`config.mk`:
```
export PLATFORM = ihp-sg13g2
export DESIGN_NAME = nibble_share_arb
export DESIGN_NICKNAME = d
export VERILOG_FILES = /design/src/rtl/nibble_share_arb.sv
export SDC_FILE = /design/constraint.sdc
export NUM_CORES = 1
export LEC_CHECK = 0
export BUFFER_PORTS_ARGS = -buffer_cell sg13g2_buf_2
export CORE_AREA = 25 25 88 91
export DETAILED_ROUTE_END_ITERATION = 10
export DIE_AREA = 0 0 113 116
export HOLD_SLACK_MARGIN = 0.12
export MAX_ROUTING_LAYER = Metal4
export PLACE_DENSITY = 0.64
export SYNTH_ARGS = -nofsm -noshare
export SYNTH_HDL_FRONTEND = slang
export SYNTH_SLANG_ARGS = --single-unit
export TNS_END_PERCENT = 5
```
`constraint.sdc`:
```
create_clock -name clk -period 1.2 [get_ports clk]
set_input_delay 0 -clock clk [delete_from_list [all_inputs] [get_ports clk]]
set_output_delay 0 -clock clk [all_outputs]
set_load 0.02 [all_outputs]
```
`src/rtl/nibble_share_arb.sv`:
```
// rtl/nibble_share_arb.sv - two-requester arbiter for the shared 4-bit LED bank
//
// Purpose:
//   Grants the LED bank to one of two nibble sources. Arbitration is round-robin
//   with a minimum dwell per grant. A debounced pushbutton toggles a freeze mode
//   that pins the current owner until the button is pressed again.
//
// Configuration macro:
//   NIBBLE_ARB_FIXED_PRIO_EN - when defined, requester 0 has fixed priority:
//   it wins ties from IDLE and can preempt requester 1 after dwell. Requester 1
//   never preempts requester 0. When undefined, arbitration is round-robin.
//
// Parameters:
//   DWELL     - minimum cycles a grant is held while the other side waits (>= 1)
//   DB_CYCLES - consecutive stable pba samples needed to accept a level (>= 1)
//
// Ports:
//   clk    in   system clock, rising edge
//   rst    in   synchronous reset, active-high
//   req    in   [1:0] request lines, bit n = requester n
//   nib0   in   [3:0] nibble of requester 0
//   nib1   in   [3:0] nibble of requester 1
//   pba    in   raw pushbutton, asynchronous and bouncy
//   led    out  [3:0] registered nibble of the current owner, 0 when idle
//   gnt    out  [1:0] one-hot grant, 2'b00 when idle
//   frozen out  freeze mode active

module nibble_share_arb #(
    parameter int DWELL     = 8,
    parameter int DB_CYCLES = 4
) (
    input  logic       clk,
    input  logic       rst,
    input  logic [1:0] req,
    input  logic [3:0] nib0,
    input  logic [3:0] nib1,
    input  logic       pba,
    output logic [3:0] led,
    output logic [1:0] gnt,
    output logic       frozen
);

    localparam int CW = $clog2(DWELL) + 1;
    localparam int DW = $clog2(DB_CYCLES) + 1;

    localparam logic [CW-1:0] DWELL_LOAD = CW'(DWELL - 1);
    localparam logic [DW-1:0] DB_LAST    = DW'(DB_CYCLES - 1);

    typedef enum logic [1:0] {
        IDLE = 2'd0,
        OWN0 = 2'd1,
        OWN1 = 2'd2
    } state_t;

    state_t        state;
    state_t        state_nx;
    logic [CW-1:0] cnt;
    logic [CW-1:0] cnt_nx;
    logic          ptr;       // last requester granted
    logic          ptr_nx;
    logic [3:0]    led_nx;

    // Whether the owner may be taken over once its dwell has expired.
    logic          preempt0;
    logic          preempt1;

    logic          sync1;
    logic          sync2;
    logic          stable;
    logic [DW-1:0] dbcnt;
    logic          db_flip;

    // ------------------------------------------------------------------
    // Arbitration policy
    // ------------------------------------------------------------------
`ifdef NIBBLE_ARB_FIXED_PRIO_EN
    assign preempt0 = 1'b0;
    assign preempt1 = 1'b1;
`else
    assign preempt0 = 1'b1;
    assign preempt1 = 1'b1;
`endif

    // ------------------------------------------------------------------
    // Next-state, dwell counter, pointer and LED source
    // ------------------------------------------------------------------
    always_comb begin
        state_nx = state;
        cnt_nx   = cnt;
        ptr_nx   = ptr;
        led_nx   = 4'h0;

        unique case (state)
            IDLE: begin
                unique case (req)
                    2'b01:   state_nx = OWN0;
                    2'b10:   state_nx = OWN1;
`ifdef NIBBLE_ARB_FIXED_PRIO_EN
                    2'b11:   state_nx = OWN0;
`else
                    2'b11:   state_nx = ptr ? OWN0 : OWN1;
`endif
                    default: state_nx = IDLE;
                endcase
            end
            OWN0: begin
                // Releasing the request always wins over dwell and freeze.
                if (!req[0]) begin
                    state_nx = req[1] ? OWN1 : IDLE;
                end else if ((cnt == '0) && req[1] && !frozen && preempt0) begin
                    state_nx = OWN1;
                end
            end
            OWN1: begin
                if (!req[1]) begin
                    state_nx = req[0] ? OWN0 : IDLE;
                end else if ((cnt == '0) && req[0] && !frozen && preempt1) begin
                    state_nx = OWN0;
                end
            end
            default: state_nx = IDLE;
        endcase

        // A new owner (from IDLE or from the other owner) restarts the dwell;
        // otherwise the counter runs down and rests at zero.
        if ((state_nx != state) && (state_nx != IDLE)) begin
            cnt_nx = DWELL_LOAD;
            ptr_nx = (state_nx == OWN1);
        end else if (cnt != '0) begin
            cnt_nx = cnt - CW'(1);
        end

        unique case (state_nx)
            OWN0:    led_nx = nib0;
            OWN1:    led_nx = nib1;
            default: led_nx = 4'h0;
        endcase
    end

    always_ff @(posedge clk) begin
        if (rst) begin
            state <= IDLE;
            cnt   <= '0;
            ptr   <= 1'b1;
            led   <= 4'h0;
        end else begin
            state <= state_nx;
            cnt   <= cnt_nx;
            ptr   <= ptr_nx;
            led   <= led_nx;
        end
    end

    // gnt is a plain decode of the registered state, so it moves on the
    // same edge as led and can never show both bits.
    always_comb begin
        gnt = 2'b00;
        unique case (state)
            OWN0:    gnt = 2'b01;
            OWN1:    gnt = 2'b10;
            default: gnt = 2'b00;
        endcase
    end

    // ------------------------------------------------------------------
    // Pushbutton synchronizer, debounce and freeze toggle
    // ------------------------------------------------------------------
    // The new level is accepted on the edge where the counter has already
    // seen DB_CYCLES-1 differing samples and the current one still differs.
    assign db_flip = (sync2 != stable) && (dbcnt == DB_LAST);

    always_ff @(posedge clk) begin
        if (rst) begin
            sync1  <= 1'b0;
            sync2  <= 1'b0;
            stable <= 1'b0;
            dbcnt  <= '0;
            frozen <= 1'b0;
        end else begin
            sync1 <= pba;
            sync2 <= sync1;
            if (sync2 == stable) begin
                dbcnt <= '0;
            end else if (db_flip) begin
                stable <= ~stable;
                dbcnt  <= '0;
                // Only a press (rising stable level) toggles freeze.
                if (!stable) begin
                    frozen <= ~frozen;
                end
            end else begin
                dbcnt <= dbcnt + DW'(1);
            end
        end
    end

endmodule

```
# Word-level counts from Yosys, hierarchy flattened
# Index checks and enable logic that the tools add are counted.
[totals] ff_bits=18 word_cells=55
[op_classes] n_addsub=2 n_eq_ne=11 muxes=13 bitwise=3 reduce_logical=16
[ops] operator="two-way mux 2 bit" n=6
[ops] operator="one-hot mux 2 bit (3 select lines)" n=2
[ops] operator="== test 2 bit (second input constant)" n=4
[ops] operator="one-hot mux 4 bit (2 select lines)" n=1
[ops] operator="== test 2 x 1 -> 1 bit (second input constant)" n=3
[ops] operator="logical AND 1 bit" n=6
[ops] operator="two-way mux 3 bit" n=2
[ops] operator="zero test 4 bit" n=1
[ops] operator="one-hot mux 2 bit (2 select lines)" n=1
[ops] operator="nonzero test 2 bit" n=2
[ops] operator="nonzero test 4 bit" n=1
[ops] operator="subtractor 4 x 1 -> 4 bit (second input constant)" n=1
[ops] operator="adder 3 x 1 -> 3 bit (second input constant)" n=1
[ops] operator="== test 3 x 2 -> 1 bit (second input constant)" n=1
[ops] operator="NOT 1 bit" n=3
[ops] operator="AND reduction 3 bit" n=1
[ops] operator="OR reduction 3 bit" n=1
[ops] operator="zero test 2 bit" n=1
[ops] operator="!= test 2 bit" n=1
[ops] operator="AND reduction 2 bit" n=1
[ops] operator="OR reduction 2 bit" n=1
[ops] operator="== test 1 bit" n=1
[ops] operator="zero test 1 bit" n=1
[ops] operator="two-way mux 1 bit" n=1
[ops] operator="!= test 1 bit" n=1

# Longest topological paths before layout
# Gate-level depths: netlist (run 1).
[logic_depth] ltp_word=9 depth_mapped=6

# Least setup slack after synthesis (run 1)
# OpenSTA, ideal clock, no wires.
[synth_timing] path_type="flip-flop to flip-flop" start="reg cnt[2]" end="reg led[0]" setup_time_ps=136 arrival_time_ps=852 required_time_ps=1064 slack_ps=213 path_stages_with_launch=6 path_buffers=0 period_less_slack_ps=987 path_cell_list="dfrbpq_1 > nor3_2 > nor2_2 > o21ai_1 > nand4_1 > o21ai_1"
[synth_via] elab_chain_cells=8 word_cells_on_any_way=13 classes_between="eq/ne: 2; mux: 6; reduce/logical: 5"
[synth_rtl] element="start: declaration" line="57" rtl="logic [CW-1:0] cnt;"
[synth_rtl] element="start signal: assignment" line="148" rtl="cnt <= cnt_nx;"
[synth_rtl] element="zero test 4 bit *" line="110, 117"
[synth_rtl] element="logical AND 1 bit, on equally long branches (2 in series)" line="117, 110"
[synth_rtl] element="two-way mux 2 bit, on equally long branches" line="117, 110"
[synth_rtl] element="two-way mux 2 bit, on equally long branches" line="115, 108"
[synth_rtl] element="one-hot mux 2 bit (3 select lines) *" line="93" rtl="unique case (state)"
[synth_rtl] element="== test 2 bit / == test 2 x 1 -> 1 bit (equally long branches)" line="133" rtl="unique case (state_nx)"
[synth_rtl] element="one-hot mux 4 bit (2 select lines) *" line="133"
[synth_rtl] element="end signal: assignment" line="150" rtl="led <= led_nx;"
[synth_rtl] element="end: declaration" line="38" rtl="output logic [3:0] led,"
# Mark *: on every way between the ends. The rest lies on a longest branch, timed or not.
# A chain may end at the register's enable or synchronous reset.

# Final worst setup path (run 1)
[layout_timing] start="reg cnt[2]" end="reg led[2]"
# Same word-level chain as after synthesis.

==> metrics.txt, run 1 <==
# TYPE chip_impl_metric gauge
chip_impl_info{name="run_status",value="finished, final reports clean"} 1
chip_impl_metric{name="place.detailed.instances",unit=""} 137
chip_impl_metric{name="n_tap_cell",unit=""} 0
chip_impl_metric{name="crit_buf_inv",unit=""} 0
chip_impl_info{name="crit_family",value="simple AND/OR/NAND/NOR gates"} 1
chip_impl_metric{name="pwr_density_cell",unit="nW/um^2"} 565.4
chip_impl_info{name="critical_path.cell_chain",value="nor3_2 -> nor2_1 -> nor4_2 -> nand2_1 -> o21ai_1"} 1
chip_impl_metric{name="width_of_the_die",unit="um"} 113
chip_impl_metric{name="layout_worst_path_cycle_share",unit="%"} 88.86
chip_impl_metric{name="slew_viol_final",unit=""} 0
chip_impl_metric{name="worst_slew_margin_rel",unit="%"} 90.27
chip_impl_info{name="crit_type",value="flop to flop"} 1
chip_impl_info{name="hold_end",value="sync2"} 1
chip_impl_metric{name="drt_iter0_markers",unit=""} 49
chip_impl_metric{name="core_region_area",unit="sq um"} 4010
chip_impl_metric{name="maximum_number_of_pins_on_one_net_before_global_route_repair",unit=""} 9
chip_impl_info{name="hold_path.class",value="flop to flop"} 1
chip_impl_metric{name="synth_cell_types",unit=""} 24
chip_impl_metric{name="drv_fanout",unit=""} 0
chip_impl_info{name="worst_setup_path_start_kind",value="flop"} 1
chip_impl_metric{name="detailed_place_hpwl",unit="um"} 2241
chip_impl_info{name="critical_path.reg2reg.endpoint",value="led[2]"} 1
chip_impl_metric{name="grt_util_metal4",unit="%"} 0
chip_impl_metric{name="actual_slew_at_the_worst_max_slew_pin",unit="ns"} 0.2438
chip_impl_metric{name="global_route_wire_length_before_repair",unit="um"} 4687
chip_impl_info{name="worst_hold_startpoint",value="sync1"} 1
chip_impl_metric{name="die_area",unit="sq um"} 13110
chip_impl_metric{name="numCtsBuffers",unit=""} 5
chip_impl_metric{name="drt-wirelength-per-cell",unit="um"} 18.68
chip_impl_metric{name="hold_path_depth",unit=""} 1
chip_impl_info{name="cp_slowest_cell",value="nor3_2"} 1
chip_impl_metric{name="synthesis.instances",unit=""} 100
chip_impl_metric{name="finalWorstPathRequiredPeriod",unit="ns"} 1.066
chip_impl_metric{name="grtUsagemetal2",unit="%"} 8.755
chip_impl_metric{name="via_count_of_the_first_global_routing_pass",unit=""} 804
chip_impl_metric{name="global_placement_routability_congestion",unit=""} 0.6486
chip_impl_metric{name="setup_slack_of_the_critical_path_after_layout",unit="ns"} 0.1336
chip_impl_metric{name="post_route_cells_drive_above_1_share",unit="%"} 18.47
chip_impl_metric{name="htree_num_levels",unit=""} 2
chip_impl_metric{name="final.setup_skew",unit="ns"} 0.002237
chip_impl_metric{name="antenna_found_initial",unit=""} 0
chip_impl_metric{name="insertedDiodeCount",unit=""} 0
chip_impl_metric{name="ctsLongestPathBuffers",unit=""} 2
chip_impl_metric{name="worst_r2r_path_depth",unit=""} 5
chip_impl_info{name="grt_busiest_layer",value="Metal2"} 1
chip_impl_metric{name="final_cell_count_no_fill",unit=""} 157
chip_impl_info{name="clock-root-buffer",value="buf_2"} 1
chip_impl_metric{name="placement_rows",unit=""} 17
chip_impl_metric{name="synthesis.area_per_instance",unit="sq um"} 16.13
chip_impl_metric{name="clk-insertion-delay-late",unit="ns"} 0.18
chip_impl_metric{name="critPathRequiredTime",unit="ns"} 1.25
chip_impl_metric{name="grt_overflow",unit=""} 0
chip_impl_metric{name="synth_seq_cells",unit=""} 18
chip_impl_metric{name="setup_violations",unit=""} 0
chip_impl_metric{name="globalRouteTotalUtil",unit="%"} 4.546
chip_impl_metric{name="drc",unit=""} 0
chip_impl_metric{name="place_worst_setup_slack",unit="ns"} 0.04587
chip_impl_metric{name="fin_nets",unit=""} 170
chip_impl_metric{name="initial_core_utilization",unit="%"} 40.23
chip_impl_info{name="critPathCaptureType",value="flop"} 1
chip_impl_metric{name="die-height",unit="um"} 116
chip_impl_metric{name="critical_path_peak_fanout",unit=""} 8
chip_impl_info{name="cts_tree",value="done"} 1
chip_impl_metric{name="ys.warnings.count",unit=""} 1
chip_impl_info{name="grt_setup_unrepaired",value="false"} 1
chip_impl_metric{name="hold_viol",unit=""} 0
chip_impl_metric{name="setup_tns",unit="ns"} 0
chip_impl_metric{name="num_vias",unit=""} 757
chip_impl_metric{name="num_io_pins",unit=""} 20
chip_impl_metric{name="route.detailed.vias_per_inst",unit=""} 4.822
chip_impl_info{name="rr_startpoint",value="cnt[2]"} 1
chip_impl_metric{name="clock.fmax",unit="GHz"} 0.9378
chip_impl_metric{name="drt_first_pass_iters",unit=""} 4
chip_impl_metric{name="seq_area_frac_synth",unit="%"} 54.67
chip_impl_metric{name="cp_slowest_stage_delay",unit="ns"} 0.23
chip_impl_metric{name="global_route_metal3_usage",unit="%"} 4.815
chip_impl_metric{name="arrival_worst_endpoint",unit="ns"} 1.12
chip_impl_metric{name="resized_cells_post_cts",unit=""} 0
chip_impl_metric{name="total_leakage_power",unit="uW"} 0.1233
chip_impl_metric{name="post_synth_instance_area",unit="sq um"} 1613
chip_impl_metric{name="layout-area-overhead-vs-synth",unit="%"} 35.10
chip_impl_metric{name="clock_sinks",unit=""} 18
chip_impl_metric{name="clkTransAtPathRegs",unit="ns"} 0.06
chip_impl_metric{name="ant_nets",unit=""} 0
chip_impl_metric{name="ir_drop",unit="uV"} 7439
chip_impl_metric{name="number_of_port_buffers",unit=""} 19
chip_impl_metric{name="p_total",unit="uW"} 1232
chip_impl_metric{name="reg2reg_setup_slack",unit="ns"} 0.13
chip_impl_metric{name="maxCapViolCount",unit=""} 0
chip_impl_metric{name="routed_wl",unit="um"} 2932
## per-layer routing
| layer | vias to the layer above | routed length [um] |
|---|---|---|
| Metal5 | - | 0 |
| Metal1 | 443 | - |
| Metal4 | 0 | 46 |
| Metal3 | 12 | 1123 |
| Metal2 | 302 | 1763 |
## logic make-up (layout without fill, tap and decap cells)
family / Yosys count / in the layout / synth area share, %
buffers and inverters: 16 / 56 / 5.962
other: 1 / 18 / 0.4500
and+or+nand+nor: 38 / 38 / 22.27
xor gates and xnor gates: 3 / 3 / 2.700
DFF: 18 / 18 / 54.67
AOI/OAI and AO/OA: 24 / 24 / 13.95
## cells in the final DEF (no fill, tap or decap), types with 3 or more instances in the layout
| cell type | count |
|---|---|
| tiehi | 18 |
| a21oi_1 | 12 |
| dfrbpq_1 | 18 |
| dlygate4sd3_1 | 12 |
| o21ai_1 | 10 |
| xnor2_1 | 3 |
| nand2_1 | 9 |
| buf_2 | 24 |
| nor3_1 | 4 |
| buf_1 | 4 |
| nor2b_1 | 3 |
| inv_1 | 15 |
| nor2_1 | 7 |
## layout make-up
cell class | count | area [sq um]
clock inverters | 2 | 10.89
tie cells | 18 | 130.6
fillers | 238 | 1831
repair buffers | 36 | 411.9
clock buffers | 5 | 45.36
multi-input cells | 65 | 627.8
flip-flops and latches | 18 | 881.8
inverters | 13 | 70.76
## flip-flops by register name, summed over array words and instances (netlist names)
| name | cells |
|---|---|
| cnt | 4 |
| dbcnt | 3 |
| frozen | 1 |
| led | 4 |
| ptr | 1 |
| stable | 1 |
| state | 2 |
| sync1 | 1 |
| sync2 | 1 |
## per-stage QoR
step / cell area (sq um) / util (%) / hold WS [ns]
after global routing: 2179 / 54.34 / 0.2894
after global placement: 1912 / 47.69 / 0.1544
after floorplan: 1736 / - / 0.06144
final: 2179 / 54.34 / 0.2693
after detailed placement: 1912 / 47.69 / 0.1558
after CTS: 2165 / 53.98 / 0.2721
## report_power, final
group / internal [uW] / switching [uW]
Clock: 87.9 / 131
Sequential: 843 / 17.0
Combinational: 74.7 / 78.3
## worst max-delay path by stage
stage	start	to	slack, ns	depth (start not counted)
after floorplan	cnt[2]	led[0]	0.21	5
after global placement	cnt[2]	led[0]	0.1	5
after detailed placement	cnt[2]	led[2]	0.05	5
after CTS	cnt[2]	led[2]	0.03	5
after global routing	cnt[2]	led[3]	0.03	5
final	cnt[2]	led[2]	0.13	5
## Yosys cell counts, drive strengths merged
cell | count | share of area (%)
nor3 | 5 | 3.3
or2 | 3 | 1.8
tiehi | 1 | 0.45
inv | 13 | 4.4
buf | 3 | 1.6
nand2b | 2 | 1.1
a21oi | 12 | 6.7
nor2b | 3 | 1.7
or3 | 2 | 1.6
dfrbpq | 18 | 55
nand2 | 9 | 4.0
o21ai | 10 | 5.6
nand4 | 2 | 1.3
nor2 | 8 | 3.8
nor4 | 3 | 2.7
a221oi | 1 | 0.90
a22oi | 1 | 0.67
and4 | 1 | 0.90
xnor2 | 3 | 2.7
## what timing repair did
action	in CTS	in global routing
hold endpoints to repair	8	0
hold buffers	12	0
setup buffers	0	1
setup endpoints to repair	0	4
No activity file was read; power rests on OpenSTA's default activity.
==> run 2, diff against run 1 <==
--- a/config.mk
+++ b/config.mk
@@ -6,9 +6,9 @@
 export NUM_CORES = 1
 export LEC_CHECK = 0
 export BUFFER_PORTS_ARGS = -buffer_cell sg13g2_buf_2
-export CORE_AREA = 25 25 88 91
+export CORE_AREA = 18 18 81 84
 export DETAILED_ROUTE_END_ITERATION = 10
-export DIE_AREA = 0 0 113 116
+export DIE_AREA = 0 0 99 102
 export HOLD_SLACK_MARGIN = 0.12
 export MAX_ROUTING_LAYER = Metal4
 export PLACE_DENSITY = 0.64
==> metrics.txt, run 2 (synthesis gave the netlist of run 1 again) <==
# TYPE chip_impl_metric gauge
chip_impl_metric{name="globalRouteTotalUtil",unit="%"} 6.364
chip_impl_info{name="clock-root-buffer",value="buf_2"} 1
chip_impl_metric{name="drt-wirelength-per-cell",unit="um"} 18.79
chip_impl_metric{name="slew_viol_final",unit=""} 0
chip_impl_metric{name="grt_overflow",unit=""} 0
chip_impl_metric{name="actual_slew_at_the_worst_max_slew_pin",unit="ns"} 0.2420
chip_impl_metric{name="metal4RoutedLength",unit="um"} 176
chip_impl_info{name="cp_slowest_cell",value="nor3_2"} 1
chip_impl_metric{name="die_area",unit="sq um"} 10100
chip_impl_metric{name="insertedDiodeCount",unit=""} 0
chip_impl_metric{name="total_leakage_power",unit="uW"} 0.1233
chip_impl_metric{name="routed_wl",unit="um"} 2950
chip_impl_metric{name="worst_r2r_path_depth",unit=""} 5
chip_impl_metric{name="reg2reg_setup_slack",unit="ns"} 0.12
chip_impl_metric{name="drc",unit=""} 0
chip_impl_info{name="rr_startpoint",value="cnt[2]"} 1
chip_impl_metric{name="critPathRequiredTime",unit="ns"} 1.25
chip_impl_info{name="reg.largest.list",value="cnt (4), led (4), dbcnt (3)"} 1
chip_impl_metric{name="clk-insertion-delay-late",unit="ns"} 0.19
chip_impl_info{name="run_status",value="finished, final reports clean"} 1
chip_impl_metric{name="global_placement_routability_congestion",unit=""} 0.5490
chip_impl_metric{name="layout-area-overhead-vs-synth",unit="%"} 35.10
chip_impl_info{name="leading_cell_type_in_the_layout_fill_and_taps_excluded",value="buf_2"} 1
chip_impl_metric{name="place.detailed.instances",unit=""} 137
chip_impl_info{name="hold_path.class",value="flop to flop"} 1
chip_impl_metric{name="pwr_density_cell",unit="nW/um^2"} 564.8
chip_impl_metric{name="antenna_found_initial",unit=""} 0
chip_impl_metric{name="cp_slowest_stage_delay",unit="ns"} 0.23
chip_impl_info{name="critical_path.cell_chain",value="nor3_2 -> nor2_1 -> nor4_2 -> nand2_1 -> o21ai_1"} 1
chip_impl_metric{name="placement_rows",unit=""} 17
chip_impl_metric{name="global_route_wire_length_before_repair",unit="um"} 4852
chip_impl_metric{name="route.detailed.vias_per_inst",unit=""} 5.229
chip_impl_metric{name="post_route_cells_drive_above_1_share",unit="%"} 18.47
chip_impl_metric{name="crit_buf_inv",unit=""} 0
chip_impl_info{name="worst_setup_path_start_kind",value="flop"} 1
chip_impl_metric{name="metal2_layer_wirelength_in_the_final_routing",unit="um"} 1633
chip_impl_metric{name="final.setup_skew",unit="ns"} 0.01005
chip_impl_metric{name="clkTransAtPathRegs",unit="ns"} 0.06
chip_impl_metric{name="drv_fanout",unit=""} 0
chip_impl_metric{name="drt_iter0_markers",unit=""} 46
chip_impl_info{name="critPathCaptureType",value="flop"} 1
chip_impl_metric{name="clock_sinks",unit=""} 18
chip_impl_metric{name="worst_slew_margin_rel",unit="%"} 90.35
chip_impl_info{name="crit_family",value="simple AND/OR/NAND/NOR gates"} 1
chip_impl_metric{name="arrival_worst_endpoint",unit="ns"} 1.13
chip_impl_info{name="crit_type",value="flop to flop"} 1
chip_impl_metric{name="number_of_port_buffers",unit=""} 19
chip_impl_metric{name="width_of_the_die",unit="um"} 99
chip_impl_metric{name="fillCellCount",unit=""} 237
chip_impl_metric{name="ant_nets",unit=""} 0
chip_impl_metric{name="num_io_pins",unit=""} 20
chip_impl_metric{name="via_count_of_the_first_global_routing_pass",unit=""} 811
chip_impl_info{name="worst_hold_startpoint",value="sync1"} 1
chip_impl_info{name="endpoint",value="led[0]"} 1
chip_impl_metric{name="maxCapViolCount",unit=""} 0
chip_impl_metric{name="hold_viol",unit=""} 0
chip_impl_info{name="critical_path.reg2reg.endpoint",value="led[0]"} 1
chip_impl_metric{name="setup_tns",unit="ns"} 0
chip_impl_metric{name="setup_violations",unit=""} 0
chip_impl_metric{name="final_cell_count_no_fill",unit=""} 157
chip_impl_metric{name="fin_nets",unit=""} 170
chip_impl_metric{name="ir_drop",unit="uV"} 3164
chip_impl_metric{name="critical_path_peak_fanout",unit=""} 8
chip_impl_metric{name="wl_metal3",unit="um"} 1139
chip_impl_metric{name="num_vias",unit=""} 821
chip_impl_metric{name="numCtsBuffers",unit=""} 5
chip_impl_metric{name="holdWs",unit="ns"} 0.2712
chip_impl_info{name="cts_tree",value="done"} 1
chip_impl_metric{name="finalWorstPathRequiredPeriod",unit="ns"} 1.077
chip_impl_metric{name="initial_core_utilization",unit="%"} 40.23
chip_impl_metric{name="clock.fmax",unit="GHz"} 0.9285
chip_impl_metric{name="critical_path_depth",unit=""} 5
chip_impl_metric{name="detailed_place_hpwl",unit="um"} 2248
chip_impl_info{name="setup.worst_path.start",value="cnt[2]"} 1
chip_impl_metric{name="die-height",unit="um"} 102
chip_impl_metric{name="ctsLongestPathBuffers",unit=""} 2
chip_impl_metric{name="layout_worst_path_cycle_share",unit="%"} 89.75
chip_impl_metric{name="core_region_area",unit="sq um"} 4010
chip_impl_metric{name="n_tap_cell",unit=""} 0
chip_impl_info{name="grt_setup_unrepaired",value="false"} 1
chip_impl_info{name="most-common-layout-cells",value="buf_2 (24), dfrbpq_1 (18), tiehi (18), inv_1 (15)"} 1
chip_impl_metric{name="maximum_number_of_pins_on_one_net_before_global_route_repair",unit=""} 9
chip_impl_metric{name="drt_first_pass_iters",unit=""} 4
chip_impl_metric{name="htree_num_levels",unit=""} 2
chip_impl_metric{name="layout.core_utilization",unit="%"} 54.34
-- run 2: final cells by class --
class                   instances  area (sq um)  share of cell area [%]
clock buffers                   5         45.36                   2.082
clock inverters                 2         10.89                  0.4996
inverters                      13         70.76                   3.247
multi-input cells              65         627.8                   28.81
flip-flops and latches         18         881.8                   40.47
tie cells                      18         130.6                   5.995
repair buffers                 36         411.9                   18.90
-- run 2: routing by layer --
metal | track usage (%) | vias to the layer above | part of all wire, %
Metal2 | 12.32 | 339 | 55
Metal4 | 0.4701 | 0 | 6.0
Metal1 | - | 447 | -
Metal3 | 6.317 | 35 | 39
Metal5 | - | - | 0
-- run 2: worst min path at each step --
| stage | to | slack, ns | cells after the start |
|---|---|---|---|
| after floorplan | cnt[3] | 0.06 | 1 |
| after global placement | sync1 | 0.16 | 2 |
| after detailed placement | sync1 | 0.16 | 2 |
| after CTS | sync2 | 0.28 | 1 |
| after global routing | sync2 | 0.29 | 1 |
| final | sync2 | 0.27 | 1 |
-- run 2: through the flow --
stage | power (uW) | worst slack [ns] | instance area (sq um)
floorplan | 953.2 | 0.2128 | 1736
global placement | 995.4 | 0.1157 | 1912
detailed placement | 998.7 | 0.05339 | 1912
CTS | 1237 | 0.02354 | 2165
global route | 1292 | 0.01022 | 2179
finish | 1231 | 0.1230 | 2179
-- run 2: timing repair --
| item | CTS | global route |
|---|---|---|
| setup endpoints to repair | 0 | 5 |
| hold buffers | 12 | 0 |
| setup buffers | 0 | 1 |
| hold endpoints to repair | 8 | 0 |
| resized for setup | 0 | 0 |
-- run 2: report_power, final --
group | switching (uW) | internal, uW
clock | 129 | 87.7
combinational | 78.8 | 74.7
sequential | 16.6 | 843
-- run 2: worst reg2reg max path: cells and delay by family, from the launching register on --
| kind | cells | stage delay [ns] |
|---|---|---|
| compound gates | 1 | 0.05 |
| flops | 1 | 0.22 |
| simple gates | 4 | 0.67 |
==> run 3, diff against run 2 <==
--- a/config.mk
+++ b/config.mk
@@ -5,13 +5,12 @@
 export SDC_FILE = /design/constraint.sdc
 export NUM_CORES = 1
 export LEC_CHECK = 0
+export ABC_AREA = 1
 export BUFFER_PORTS_ARGS = -buffer_cell sg13g2_buf_2
-export CORE_AREA = 18 18 81 84
+export CORE_UTILIZATION = 35
 export DETAILED_ROUTE_END_ITERATION = 10
-export DIE_AREA = 0 0 99 102
 export HOLD_SLACK_MARGIN = 0.12
 export MAX_ROUTING_LAYER = Metal4
-export PLACE_DENSITY = 0.64
 export SYNTH_ARGS = -nofsm -noshare
 export SYNTH_HDL_FRONTEND = slang
 export SYNTH_SLANG_ARGS = --single-unit
==> metrics.txt, run 3 <==
# TYPE chip_impl_metric gauge
chip_impl_metric{name="number_of_port_buffers",unit=""} 19
chip_impl_metric{name="global_placement_routability_congestion",unit=""} 0.5809
chip_impl_metric{name="setup_tns",unit="ns"} 0
chip_impl_metric{name="ant_nets",unit=""} 0
chip_impl_metric{name="hold_viol",unit=""} 0
chip_impl_metric{name="post_synth_instance_area",unit="sq um"} 1657
chip_impl_metric{name="n_tap_cell",unit=""} 0
chip_impl_metric{name="initial_core_utilization",unit="%"} 37.82
chip_impl_metric{name="fin_nets",unit=""} 183
chip_impl_metric{name="clk-insertion-delay-late",unit="ns"} 0.19
chip_impl_metric{name="drt-wirelength-per-cell",unit="um"} 17.08
chip_impl_metric{name="ctsLongestPathBuffers",unit=""} 2
chip_impl_metric{name="drv_fanout",unit=""} 0
chip_impl_metric{name="ys.warnings.count",unit=""} 1
chip_impl_info{name="most_used_standard_cell_by_instance_count_after_synthesis",value="nor2_1"} 1
chip_impl_metric{name="drt_first_pass_iters",unit=""} 4
chip_impl_metric{name="synthesis.area_per_instance",unit="sq um"} 14.53
chip_impl_metric{name="detailed_place_hpwl",unit="um"} 2131
chip_impl_info{name="clock-root-buffer",value="buf_2"} 1
chip_impl_metric{name="post_route_cells_drive_above_1_share",unit="%"} 20.00
chip_impl_metric{name="num_io_pins",unit=""} 20
chip_impl_metric{name="grt_overflow",unit=""} 0
chip_impl_metric{name="placement_rows",unit=""} 17
chip_impl_metric{name="clkTransAtPathRegs",unit="ns"} 0.06
chip_impl_metric{name="routed_wl",unit="um"} 2904
chip_impl_metric{name="total_leakage_power",unit="uW"} 0.1422
chip_impl_metric{name="metal4RoutedLength",unit="um"} 23
chip_impl_info{name="crit_type",value="flop to flop"} 1
chip_impl_metric{name="pwr_density_cell",unit="nW/um^2"} 575.3
chip_impl_info{name="synth_top_area_cell",value="dfrbpq_1"} 1
chip_impl_info{name="synthTopCellsByArea",value="dfrbpq_1 (53%), nor2_1 (10%), nor2b_1 (6.0%)"} 1
chip_impl_metric{name="drc",unit=""} 0
chip_impl_metric{name="synthesis.instances",unit=""} 114
chip_impl_metric{name="seq_area_frac_synth",unit="%"} 53.23
chip_impl_metric{name="layout_worst_path_cycle_share",unit="%"} 88.89
chip_impl_metric{name="synth_cell_types",unit=""} 19
chip_impl_metric{name="die-height",unit="um"} 103.8
chip_impl_metric{name="global_route_wire_length_before_repair",unit="um"} 4752
chip_impl_info{name="synth_commonest_cells",value="nor2_1 (23), dfrbpq_1 (18), inv_1 (15), nand2_1 (13), nor2b_1 (11)"} 1
chip_impl_metric{name="netSwitchingPower",unit="uW"} 243.1
chip_impl_metric{name="ir_drop",unit="uV"} 3224
chip_impl_metric{name="arrival_worst_endpoint",unit="ns"} 1.14
chip_impl_metric{name="via_count_of_the_first_global_routing_pass",unit=""} 840
chip_impl_metric{name="critical_path_peak_fanout",unit=""} 6
chip_impl_metric{name="antenna_found_initial",unit=""} 0
chip_impl_metric{name="finalWorstPathRequiredPeriod",unit="ns"} 1.067
chip_impl_info{name="most-common-layout-cells",value="buf_2 (24), nor2_1 (23), tiehi (18), inv_1 (17), dfrbpq_1 (17)"} 1
chip_impl_metric{name="setup_violations",unit=""} 0
chip_impl_metric{name="htree_num_levels",unit=""} 2
chip_impl_metric{name="pwr-share-clk",unit="%"} 17.0
chip_impl_metric{name="globalRouteTotalUtil",unit="%"} 5.938
chip_impl_info{name="critPathCaptureType",value="flop"} 1
chip_impl_metric{name="critPathRequiredTime",unit="ns"} 1.27
chip_impl_info{name="dominantRegCellSynth",value="dfrbpq_1"} 1
chip_impl_metric{name="insertedDiodeCount",unit=""} 0
chip_impl_info{name="run_status",value="finished, final reports clean"} 1
chip_impl_info{name="cts_tree",value="done"} 1
chip_impl_metric{name="swShare",unit="%"} 19.12
chip_impl_metric{name="synth_seq_cells",unit=""} 18
chip_impl_metric{name="numCtsBuffers",unit=""} 5
chip_impl_metric{name="power_frac_comb",unit="%"} 14.8
chip_impl_metric{name="synthDominantCellAreaShare",unit="%"} 53.23
chip_impl_metric{name="width_of_the_die",unit="um"} 103.8
chip_impl_metric{name="holdWs",unit="ns"} 0.1897
chip_impl_metric{name="die_area",unit="sq um"} 10770
chip_impl_metric{name="num_vias",unit=""} 792
chip_impl_metric{name="core_region_area",unit="sq um"} 4380
chip_impl_metric{name="metal2_layer_wirelength_in_the_final_routing",unit="um"} 1884
chip_impl_metric{name="internal-power",unit="uW"} 1028
chip_impl_metric{name="clock.fmax",unit="GHz"} 0.9375
chip_impl_metric{name="maxCapViolCount",unit=""} 0
chip_impl_metric{name="final.setup_skew",unit="ns"} 0.008761
chip_impl_metric{name="drt_iter0_markers",unit=""} 68
chip_impl_info{name="worst_setup_path_start_kind",value="flop"} 1
chip_impl_info{name="hold_path.class",value="input pin to flop"} 1
chip_impl_metric{name="wl_metal3",unit="um"} 996
chip_impl_metric{name="worst_slew_margin_rel",unit="%"} 92.96
chip_impl_info{name="leading_cell_type_in_the_layout_fill_and_taps_excluded",value="buf_2"} 1
chip_impl_metric{name="slew_viol_final",unit=""} 0
chip_impl_info{name="reg.largest.list",value="cnt (4), led (4), dbcnt (3)"} 1
chip_impl_metric{name="maximum_number_of_pins_on_one_net_before_global_route_repair",unit=""} 8
chip_impl_metric{name="layout-area-overhead-vs-synth",unit="%"} 33.41
chip_impl_metric{name="route.detailed.vias_per_inst",unit=""} 4.659
chip_impl_metric{name="seq_power_share",unit="%"} 68.2
chip_impl_metric{name="actual_slew_at_the_worst_max_slew_pin",unit="ns"} 0.1765
chip_impl_metric{name="clock_sinks",unit=""} 18
-- run 3: cell count changes in the layout (fill, tap and decap cells not counted), moves of 3 or more --
cell	previous run	this run
nand2_1	9	12
a21oi_1	12	9
nor2b_2	0	3
o21ai_1	10	5
nand2_2	0	3
nor2b_1	3	10
nor2_1	7	23
-- run 3: area by class of cell --
type / instances / area [sq um]
clock buffers: 5 / 45.36
flip-flops and latches: 18 / 883.6
repair buffers: 33 / 372.0
inverters: 16 / 92.53
clock inverters: 2 / 10.89
multi-input cells: 78 / 675.0
fillers: 278 / 2170
tie cells: 18 / 130.6
-- run 3: timing repair --
| action | in CTS | in global routing |
|---|---|---|
| gates resized for setup | 0 | 3 |
| hold endpoints to repair | 13 | 0 |
| endpoints found under the setup margin | 0 | 8 |
| setup buffers | 0 | 2 |
| hold buffers | 10 | 0 |
-- run 3: path summary, 6_finish.rpt --
check                           startpoint      to  slack (ns)  depth (start not counted)
worst max-delay path                cnt[1]  led[0]        0.13                         10
worst min-delay path                req[1]  cnt[3]        0.19                          7
worst max register to register      cnt[1]  led[0]        0.13                         10
worst min register to register       sync1   sync2        0.27                          1
-- run 3: cells by family after synthesis --
family	share of synthesized area (%)
AO/OA/AOI/OAI	7.667
XOR/XNOR	1.752
buffers and inverters	6.024
flip-flops	53.23
other	0.4381
AND/OR/NAND/NOR	30.89
-- run 3: metrics by stage --
stage	util (%)	power [uW]	instances	worst slack, ns	cell area (sq um)
global route	50.46	1332	170	-0.02753	2210
finish	50.46	1271	170	0.1333	2210
global placement	44.74	1028	151	0.1511	1960
detailed placement	44.74	1032	151	0.1179	1960
CTS	49.75	1266	168	0.07390	2179
floorplan	-	983.1	131	0.1546	1780
-- run 3: routing by layer --
metal	vias to the layer above	global-route usage, %	part of all wire (%)
Metal5	-	-	0
Metal4	0	0	0.79
Metal3	4	5.308	34
Metal2	328	12.72	65
Metal1	460	-	-
-- run 3: power groups by stage --
| stage | clock, uW | combinational, uW | sequential, uW |
|---|---|---|---|
| floorplan | 0 | 103 | 880 |
| global placement | 0 | 151 | 877 |
| detailed placement | 0 | 154 | 878 |
| CTS | 226 | 175 | 865 |
| global route | 253 | 211 | 869 |
| finish | 217 | 188 | 867 |
-- run 3: critical path, cell delays in order, from the launching register on --
cell and delay (ns):
dfrbpq_2 0.21, nor2_2 0.08, nand3_1 0.10, buf_4 0.10, nor2b_1 0.06, nand2_1 0.05
nand2_1 0.06, nor2b_2 0.07, nand2_2 0.05, nand2_2 0.07, nor2_1 0.09
